### src/rtl/vid_pkg.sv
// Shared types and constants for the video pattern generator slice.
package vid_pkg;

  localparam int CNT_W = 16;

  typedef enum logic [1:0] {
    ST_IDLE,
    ST_ACTIVE,
    ST_HBLANK,
    ST_VBLANK
  } state_t;

  localparam logic [1:0] PAT_HRAMP = 2'd0;
  localparam logic [1:0] PAT_VRAMP = 2'd1;
  localparam logic [1:0] PAT_CHECK = 2'd2;
  localparam logic [1:0] PAT_MIX   = 2'd3;

endpackage

### src/rtl/vid_pattern_pix.sv
// Combinational pixel formatter: maps raster position and frame count to a
// test-pattern pixel value, truncated to WIDTH bits.
module vid_pattern_pix
  import vid_pkg::*;
#(
  parameter int WIDTH = 8
) (
  input  logic [CNT_W-1:0] x,
  input  logic [CNT_W-1:0] y,
  input  logic [7:0]       frame_cnt,
  input  logic [1:0]       pattern,
  output logic [WIDTH-1:0] pix
);

  logic [CNT_W-1:0] mix;

  assign mix = x + y + CNT_W'(frame_cnt);

  always_comb begin
    pix = '0;
    case (pattern)
      PAT_HRAMP: pix = WIDTH'(x);
      PAT_VRAMP: pix = WIDTH'(y);
      // 8x8 checkerboard
      PAT_CHECK: pix = (x[3] ^ y[3]) ? {WIDTH{1'b1}} : {WIDTH{1'b0}};
      PAT_MIX:   pix = WIDTH'(mix);
      default:   pix = '0;
    endcase
  end

endmodule

### src/rtl/vid_pattern_gen.sv
// Video stream source with programmable frame size and fixed blanking.
// Define VID_GEN_SPARSE_EN to emit one pixel every other active cycle.
module vid_pattern_gen
  import vid_pkg::*;
#(
  parameter int WIDTH  = 8,
  parameter int HBLANK = 16,
  parameter int VBLANK = 64
) (
  input  logic             clk,
  input  logic             rst,
  input  logic             enable,
  input  logic [15:0]      pix_count,
  input  logic [15:0]      line_count,
  input  logic [1:0]       pattern,
  output logic [WIDTH-1:0] dout,
  output logic             dv_out,
  output logic             hs_out,
  output logic             vs_out,
  output logic [7:0]       frame_cnt
);

  localparam logic [CNT_W-1:0] HB_LAST = CNT_W'(HBLANK - 1);
  localparam logic [CNT_W-1:0] VB_LAST = CNT_W'(VBLANK - 1);

  state_t           state_reg, state_next;
  logic [CNT_W-1:0] x_reg, x_next;
  logic [CNT_W-1:0] y_reg, y_next;
  logic [CNT_W-1:0] blank_reg, blank_next;
  logic [CNT_W-1:0] pix_sh_reg, pix_sh_next;
  logic [CNT_W-1:0] line_sh_reg, line_sh_next;
  logic [1:0]       pat_sh_reg, pat_sh_next;
  logic [7:0]       frame_cnt_reg, frame_cnt_next;
  logic [WIDTH-1:0] dout_reg;
  logic             dv_reg, hs_reg, vs_reg;

  logic             pix_valid;
  logic             line_end;
  logic             x_step;
  logic [WIDTH-1:0] pix_value;

`ifdef VID_GEN_SPARSE_EN
  logic phase_reg, phase_next;

  // Phase 0 carries a pixel, phase 1 is the gap; every line starts on phase 0.
  always_comb begin
    phase_next = (state_reg == ST_ACTIVE) ? ~phase_reg : 1'b0;
  end

  always_ff @(posedge clk) begin
    if (rst) phase_reg <= 1'b0;
    else     phase_reg <= phase_next;
  end

  assign pix_valid = (state_reg == ST_ACTIVE) && !phase_reg;
  assign line_end  = phase_reg && (x_reg == pix_sh_reg - CNT_W'(1));
  assign x_step    = phase_reg;
`else
  assign pix_valid = (state_reg == ST_ACTIVE);
  assign line_end  = (x_reg == pix_sh_reg - CNT_W'(1));
  assign x_step    = 1'b1;
`endif

  vid_pattern_pix #(.WIDTH(WIDTH)) u_pix (
    .x         (x_reg),
    .y         (y_reg),
    .frame_cnt (frame_cnt_reg),
    .pattern   (pat_sh_reg),
    .pix       (pix_value)
  );

  always_comb begin
    state_next     = state_reg;
    x_next         = x_reg;
    y_next         = y_reg;
    blank_next     = blank_reg;
    pix_sh_next    = pix_sh_reg;
    line_sh_next   = line_sh_reg;
    pat_sh_next    = pat_sh_reg;
    frame_cnt_next = frame_cnt_reg;
    case (state_reg)
      ST_IDLE: begin
        // Frame geometry and pattern are frozen here for the whole frame.
        if (enable && (pix_count != '0) && (line_count != '0)) begin
          state_next   = ST_ACTIVE;
          pix_sh_next  = pix_count;
          line_sh_next = line_count;
          pat_sh_next  = pattern;
          x_next       = '0;
          y_next       = '0;
        end
      end
      ST_ACTIVE: begin
        if (line_end) begin
          state_next = ST_HBLANK;
          blank_next = '0;
        end else if (x_step) begin
          x_next = x_reg + CNT_W'(1);
        end
      end
      ST_HBLANK: begin
        if (blank_reg == HB_LAST) begin
          if (y_reg == line_sh_reg - CNT_W'(1)) begin
            state_next = ST_VBLANK;
            blank_next = '0;
          end else begin
            state_next = ST_ACTIVE;
            y_next     = y_reg + CNT_W'(1);
            x_next     = '0;
          end
        end else begin
          blank_next = blank_reg + CNT_W'(1);
        end
      end
      ST_VBLANK: begin
        if (blank_reg == VB_LAST) begin
          state_next     = ST_IDLE;
          frame_cnt_next = frame_cnt_reg + 8'd1;
        end else begin
          blank_next = blank_reg + CNT_W'(1);
        end
      end
      default: state_next = ST_IDLE;
    endcase
  end

  always_ff @(posedge clk) begin
    if (rst) begin
      state_reg     <= ST_IDLE;
      x_reg         <= '0;
      y_reg         <= '0;
      blank_reg     <= '0;
      pix_sh_reg    <= '0;
      line_sh_reg   <= '0;
      pat_sh_reg    <= '0;
      frame_cnt_reg <= '0;
      dout_reg      <= '0;
      dv_reg        <= 1'b0;
      hs_reg        <= 1'b0;
      vs_reg        <= 1'b0;
    end else begin
      state_reg     <= state_next;
      x_reg         <= x_next;
      y_reg         <= y_next;
      blank_reg     <= blank_next;
      pix_sh_reg    <= pix_sh_next;
      line_sh_reg   <= line_sh_next;
      pat_sh_reg    <= pat_sh_next;
      frame_cnt_reg <= frame_cnt_next;
      dv_reg        <= pix_valid;
      hs_reg        <= (state_reg == ST_ACTIVE);
      vs_reg        <= (state_reg == ST_ACTIVE) || (state_reg == ST_HBLANK);
      // dout keeps the last pixel through gaps and blanking.
      if (pix_valid) dout_reg <= pix_value;
    end
  end

  assign dout      = dout_reg;
  assign dv_out    = dv_reg;
  assign hs_out    = hs_reg;
  assign vs_out    = vs_reg;
  assign frame_cnt = frame_cnt_reg;

endmodule

### config.mk
export PLATFORM = ihp-sg13g2
export DESIGN_NAME = vid_pattern_gen
export DESIGN_NICKNAME = d
export VERILOG_FILES = /design/src/rtl/vid_pkg.sv /design/src/rtl/vid_pattern_pix.sv /design/src/rtl/vid_pattern_gen.sv
export SDC_FILE = /design/constraint.sdc
export NUM_CORES = 1
export LEC_CHECK = 0
export BUFFER_PORTS_ARGS = -buffer_cell sg13g2_buf_4
export CAP_MARGIN = 20
export CORE_MARGIN = 17
export CORE_UTILIZATION = 34
export CTS_CLUSTER_SIZE = 5
export DETAILED_ROUTE_END_ITERATION = 8
export SLEW_MARGIN = 20
export SYNTH_ARGS = -nofsm -noshare
export SYNTH_HDL_FRONTEND = slang
export SYNTH_SLANG_ARGS = --single-unit
### constraint.sdc
create_clock -name clk -period 2.6 [get_ports clk]
set_input_delay 0.39 -clock clk [delete_from_list [all_inputs] [get_ports clk]]
set_output_delay 0.39 -clock clk [all_outputs]
set_load 0.01 [all_outputs]
==> impl_metrics.csv, run 1 <==
group,metric,value,unit
status,status,"complete, but fails checks",
status,failed_checks,"max-fanout violations",
timing,fin_setup_tns,0,ns
clock_network,insertion_delay,0.30,ns
setup_path,crit_path_max_fanout,8,
route,wl_metal3,11.18,mm
yosys,netlist_area,12660,µm²
yosys,synthDistinctLibCells,34,
timing,fin_crit_sh,89.42,%
die,die_x,226.9,µm
timing,drv_fanout,1,
die,dieArea,51500,µm²
route,dr.pass1.iters,4,
timing,tightestPinTransition,0.5441,ns
clock_network,hold_buffers,0,
route,avgViaCountPerCell,5.847,
setup_path,crit_top_cell,"nand4_1",
setup_path,slowest_delay,0.28,ns
yosys,ys_ff_latch,102,
cells_and_area,utilization,40.66,%
route,wirelength,24.04,mm
timing,fmax,0.4301,GHz
timing,setup_viol,0,
timing,hold_slack,0.2582,ns
setup_path,arrival,2.51,ns
yosys,synthMuxAreaShare,2.151,%
yosys,synth_ff_type,"dfrbpq_1",
setup_path,crit_slowest_cell,"nand4_1",
grt,antenna_found_initial,0,
cells_and_area,diodes,0,
route,via_count,6250,
setup_path,crit_buf_inv,1,
die,n_tap_cell,0,
timing,min_period,2.325,ns
timing,final_hold_viol_count,0,
die,start_util,34.79,%
clock_network,htreeDepth,4,
route,ant_nets,0,
power,finalPower,3.925,mW
grt,grt_max_degree,17,
grt,grt_pass1_wl,39.11,mm
setup_path,endpoint_kind,"register",
clock_network,cts_inserted_buffers,17,
clock_network,cts_root_buf,"buf_8",
placement,place_congestion,0.5017,
yosys,synth_cells,906,
die,coreArea,36380,µm²
setup_path,critical_path_class,"register to register",
grt,track_usage,6.382,%
setup_path,ff2ff_setup_slack,0.28,ns
worst_hold_path,hp-class,"primary input to register",
grt,grt_pass1_vias,6330,
die,io_pins,56,
timing,relSlewSlack,78.30,%
grt,grt_overflow,0,
setup_path,crit_chain,"nor4_2 > nand4_1 > xnor2_1 > nand4_1 > nor4_1 > nand4_1 > a221oi_1 > nor2_2 > buf_1 > o21ai_1 > o21ai_1",
setup_path,cp-start-kind,"register",
cells_and_area,nets,1098,
setup_path,required,2.78,ns
cells_and_area,finish.instance_area,14790,µm²
power,cellLeakagePower,1406,nW
cells_and_area,areaGrowthSynthToFinish,16.89,%
setup_path,critPathTopFamily,"simple AND/OR/NAND/NOR gates",
cells_and_area,drive_above_1_share,7.951,%
flow_run,cap_violations,0,
timing,rsz0062_at_grt,"false",
die,rows,50,
yosys,avgSynthCellArea,13.97,µm²
clock_network,cts_tree,"done",
power,vdd.ir_drop.worst,5.070,mV
yosys,synth_comb_area_leader,"simple AND/OR/NAND/NOR gates",
yosys,synthSimpleGateAreaFrac,28.59,%
power,p_per_area,265.3,nW/µm²
clock_network,cts_sinks,102,
route,avgRoutedWirePerCell,22.49,µm
timing,maxSlewViolCount,0,
placement,dp_hpwl,19.16,mm
route,wirelength_metal2,12.49,mm
route,dr.first_iter.drc_count,297,
yosys,synth.yosys.seq_area_share,39.48,%
yosys,synth-compound-area-share,15.65,%
route,dr_wl_metal4,372,µm
clock_network,clockBufferDepth,2,
die,die_h,226.9,µm
yosys,yosys_warnings,1,
placement,placed_area,13970,µm²
placement,io_buffers,55,
timing,skew,0.002750,ns
clock_network,cts.clk_slew.worst_paths,0.03,ns
yosys,yosys.area_share.xor_xnor,7.111,%
route,route.detailed.drc,0,
## cell usage in the layout, fill, tap and decap left out, types with 12 or more instances in the layout
master and count:
nor2b_1 16, nor4_1 20, nand2b_1 12, xnor2_1 44, nand3_1 16, o21ai_1 70
a221oi_1 12, mux2_1 15, nand2_1 99, nor3_1 35, xor2_1 18, nand4_1 19
buf_1 68, a21oi_1 112, and3_1 15, dfrbpq_1 102, buf_4 56, buf_16 16
and2_1 24, nor2_1 88, or2_1 12, nand3b_1 22, inv_1 37, tiehi 102
## worst paths after layout
| kind | startpoint | end | cells after the start |
|---|---|---|---|
| max | line_sh_reg[0] | blank_reg[1] | 11 |
| min | rst | state_reg[1] | 2 |
| max reg2reg | line_sh_reg[0] | blank_reg[1] | 11 |
| min reg2reg | dout[2] | dout[2] | 2 |
## through the flow
stage / cells / worst slack [ns]
floorplan: 1007 / 0.6708
global placement: 1039 / 0.2902
detailed placement: 1039 / 0.2160
CTS: 1066 / 0.2098
global route: 1069 / 0.05571
finish: 1069 / 0.2751
## report_power, final
part	switching, mW	internal (mW)	total (mW)
Clock	0.479	0.933	1.41
Combinational	0.171	0.137	0.308
Sequential	0.0272	2.18	2.20
Total	0.677	3.25	3.93
## worst register-to-register path: cells and delay by family, from the launching register on
family / cells / stage delay [ns]
buffers and inverters: 1 / 0.17
XOR/XNOR: 1 / 0.14
AND/OR/NAND/NOR: 6 / 1.23
AO/OA/AOI/OAI: 3 / 0.46
flip-flops: 1 / 0.21
## what timing repair did
action                                  CTS  global route
endpoints found under the setup margin    0             4
setup buffers                             0             3
resized for setup                         0             0
## final cells by class
class                           instances  area (µm²)
Clock buffer                           17       749.3
Clock inverter                         10       54.43
Fill cell                            2326       21590
Inverter                               27       147.0
Multi-Input combinational cell        684        6771
Sequential cell                       102        4997
Tie cell                              102       740.3
Timing Repair Buffer                  127        1334
## cells in the mapped netlist, types with 2 or more instances
cell type  count  area (µm²)
and2_1        24       217.7
nor3_1        35       317.5
nor2_2         3       32.66
buf_1         78       566.1
nor4_2         2       43.55
nor2b_1       16       145.2
xnor2_1       44       638.7
buf_8          2       47.17
nand3_1       16       145.2
nand2_1       99       718.5
nand2b_1      12       108.9
buf_4          2       29.03
nand4_1       19       206.8
and4_1         7       101.6
a21o_1         8       101.6
a21oi_1      112        1016
dfrbpq_1     102        4997
nor4_1        20       217.7
a22oi_1        5       54.24
mux2_1        15       272.2
nor2_1        88       638.7
xor2_1        18       261.3
or4_1          4       58.06
or3_1          2       25.40
a221oi_1      12       174.2
or2_1         12       108.9
o21ai_1       70       635.0
nor3_2         3       48.99
and3_1        15       190.5
buf_2         10       90.72
inv_1         27       147.0
nand3b_1      22       279.4
## layer usage
| layer | global-route usage, % | share of wire, % | vias up |
|---|---|---|---|
| Metal1 | - | - | 3390 |
| Metal2 | 15.04 | 52 | 2776 |
| Metal3 | 10.89 | 47 | 84 |
| Metal4 | 0 | 1.5 | 0 |
| Metal5 | 0 | 0 | - |
## kinds of logic (layout without fill, tap and decap cells)
group,after synthesis,in the layout
AND/OR/NAND/NOR,400,400
AO/OA/AOI/OAI,207,207
buffers and inverters,119,181
flip-flops,102,102
XOR/XNOR,62,62
multiplexers,15,15
other,1,102
Note: power is estimated with default switching activity, not from simulation.
==> run 2: changes to the inputs <==
--- a/config.mk
+++ b/config.mk
@@ -7,10 +7,12 @@
 export LEC_CHECK = 0
 export BUFFER_PORTS_ARGS = -buffer_cell sg13g2_buf_4
 export CAP_MARGIN = 20
+export CORE_ASPECT_RATIO = 1.75
 export CORE_MARGIN = 17
 export CORE_UTILIZATION = 34
 export CTS_CLUSTER_SIZE = 5
 export DETAILED_ROUTE_END_ITERATION = 8
+export GPL_TIMING_DRIVEN = 1
 export SLEW_MARGIN = 20
 export SYNTH_ARGS = -nofsm -noshare
 export SYNTH_HDL_FRONTEND = slang
==> run 2 against run 1 <==
The run still ends with max-fanout violations unresolved. Clock-buffer cell count stayed put. Clock skew is 0.0043 ns higher. Largest power group unchanged. Routed wire length is 1.1% higher.
==> impl_metrics.csv, run 2 (synthesized netlist as in run 1, its figures left out) <==
group,metric,value,unit
route,avgViaCountPerCell,5.903,
setup_path,crit_path_max_fanout,8,
power,cellLeakagePower,1425,nW
status,failed_checks,"max-fanout violations",
placement,dp_hpwl,19.47,mm
setup_path,ff2ff_setup_slack,0.24,ns
worst_hold_path,worstHoldPathCells,2,
setup_path,arrival,2.55,ns
clock_network,insertion_delay,0.30,ns
cells_and_area,drive_above_1_share,7.944,%
timing,drv_fanout,1,
timing,fin_crit_sh,90.94,%
grt,track_usage,6.332,%
route,via_count,6316,
clock_network,cts_sinks,102,
grt,grt_overflow,0,
timing,maxSlewViolCount,0,
cells_and_area,fin_cells,1070,
worst_hold_path,hp-class,"primary input to register",
die,n_tap_cell,0,
placement,io_buffers,55,
worst_hold_path,min_to,"blank_reg[15]",
clock_network,clockBufferDepth,2,
timing,final_hold_viol_count,0,
die,die_h,289.2,µm
cells_and_area,nets,1099,
power,finalPower,3.921,mW
die,start_util,34.36,%
setup_path,required,2.78,ns
setup_path,slowest_delay,0.34,ns
route,route.detailed.drc,0,
timing,rsz0062_at_grt,"false",
setup_path,critical_path_class,"register to register",
clock_network,postCtsResizedCells,0,
cells_and_area,areaGrowthSynthToFinish,16.95,%
die,coreArea,36830,µm²
timing,fin_setup_tns,0,ns
status,status,"complete, but fails checks",
grt,grt_pass1_wl,38.47,mm
setup_path,crit_buf_inv,1,
setup_path,crit_chain,"nor4_2 > nand4_1 > nor3_1 > mux2_1 > nor3_1 > nand4_1 > a221oi_1 > nor2_2 > buf_1 > o21ai_1 > nand2_1",
setup_path,reg2reg_depth,11,
clock_network,cts.clk_slew.worst_paths,0.03,ns
cells_and_area,layout_commonest_cell,"a21oi_1",
route,dr.pass1.iters,5,
setup_path,endpoint_kind,"register",
grt,grt_pass1_vias,6190,
setup_path,critPathTopFamily,"simple AND/OR/NAND/NOR gates",
timing,relSlewSlack,81.62,%
route,wirelength,24.31,mm
route,ant_nets,0,
grt,grt_max_degree,17,
placement,placedCellCount,1042,
worst_hold_path,hold_start,"rst",
die,dieArea,52010,µm²
placement,place_congestion,0.4975,
power,vdd.ir_drop.worst,8.350,mV
setup_path,cp-start-kind,"register",
clock_network,cts_tree,"done",
die,die_x,179.8,µm
clock_network,htreeDepth,4,
cells_and_area,diodes,0,
grt,antenna_found_initial,0,
setup_path,r2r_end,"blank_reg[9]",
timing,fmax,0.4229,GHz
setup_path,rr_startpoint,"pix_sh_reg[0]",
timing,skew,0.007032,ns
flow_run,cap_violations,0,
cells_and_area,final_cell_mix,"112 x a21oi_1, 102 x dfrbpq_1, 102 x tiehi, 99 x nand2_1, 88 x nor2_1",
timing,tightestPinTransition,0.4610,ns
clock_network,cts_inserted_buffers,17,
route,dr.first_iter.drc_count,327,
timing,setup_viol,0,
die,rows,67,
die,io_pins,56,
clock_network,cts_root_buf,"buf_8",
timing,min_period,2.364,ns
power,p_per_area,265.0,nW/µm²
route,avgRoutedWirePerCell,22.72,µm
setup_path,crit_slowest_cell,"nor4_2",
==> run 2: cell count changes in the layout (fill, tap and decap cells not counted), sizes merged <==
| cell | change |
|---|---|
| buf | +1 |
==> run 2: worst max path at each step <==
stage,from,endpoint,slack [ns],cells past startpoint
2_1_floorplan,pix_sh_reg[0],blank_reg[1],0.67,12
3_3_place_gp,pix_sh_reg[0],blank_reg[9],0.26,11
3_5_place_dp,pix_sh_reg[0],blank_reg[9],0.23,11
4_1_cts,pix_sh_reg[0],blank_reg[9],0.20,11
5_1_grt,line_sh_reg[1],y_reg[15],0.005,12
6_report,pix_sh_reg[0],blank_reg[9],0.24,11
==> run 2: what timing repair did <==
action,in CTS,in global routing
hold buffers,0,0
setup buffers,0,1
hold endpoints to repair,0,0
endpoints found under the setup margin,0,11
==> run 2: power by group <==
part           internal [mW]  switching (mW)
clock network          0.933           0.479
registers               2.18          0.0264
logic                  0.137           0.169
total                   3.25           0.674
==> run 2: layout make-up <==
cell class,instances,area [µm²]
inverters,27,147.0
clock inverters,10,54.43
clock buffers,17,749.3
fillers,2418,22030
flip-flops and latches,102,4997
tie cells,102,740.3
multi-input cells,684,6771
repair buffers,128,1341
==> run 2: through the flow <==
step | hold WS (ns) | util, % | area [µm²] | setup WS [ns]
detailed placement | 0.3002 | 37.98 | 13990 | 0.2335
finish | 0.2505 | 40.18 | 14800 | 0.2355
floorplan | 0.2856 | - | 13390 | 0.6708
global placement | 0.3000 | 37.98 | 13990 | 0.2626
global route | 0.2201 | 40.18 | 14800 | 0.004824
CTS | 0.2207 | 40.16 | 14790 | 0.2024
==> run 2: routing by layer <==
layer   track usage [%]  routed length (µm)  up-vias
Metal1                -                   -     3391
Metal2            16.85               13890     2795
Metal5                0                  15        -
Metal3            9.111                9643      126
Metal4          0.04150                 759        4
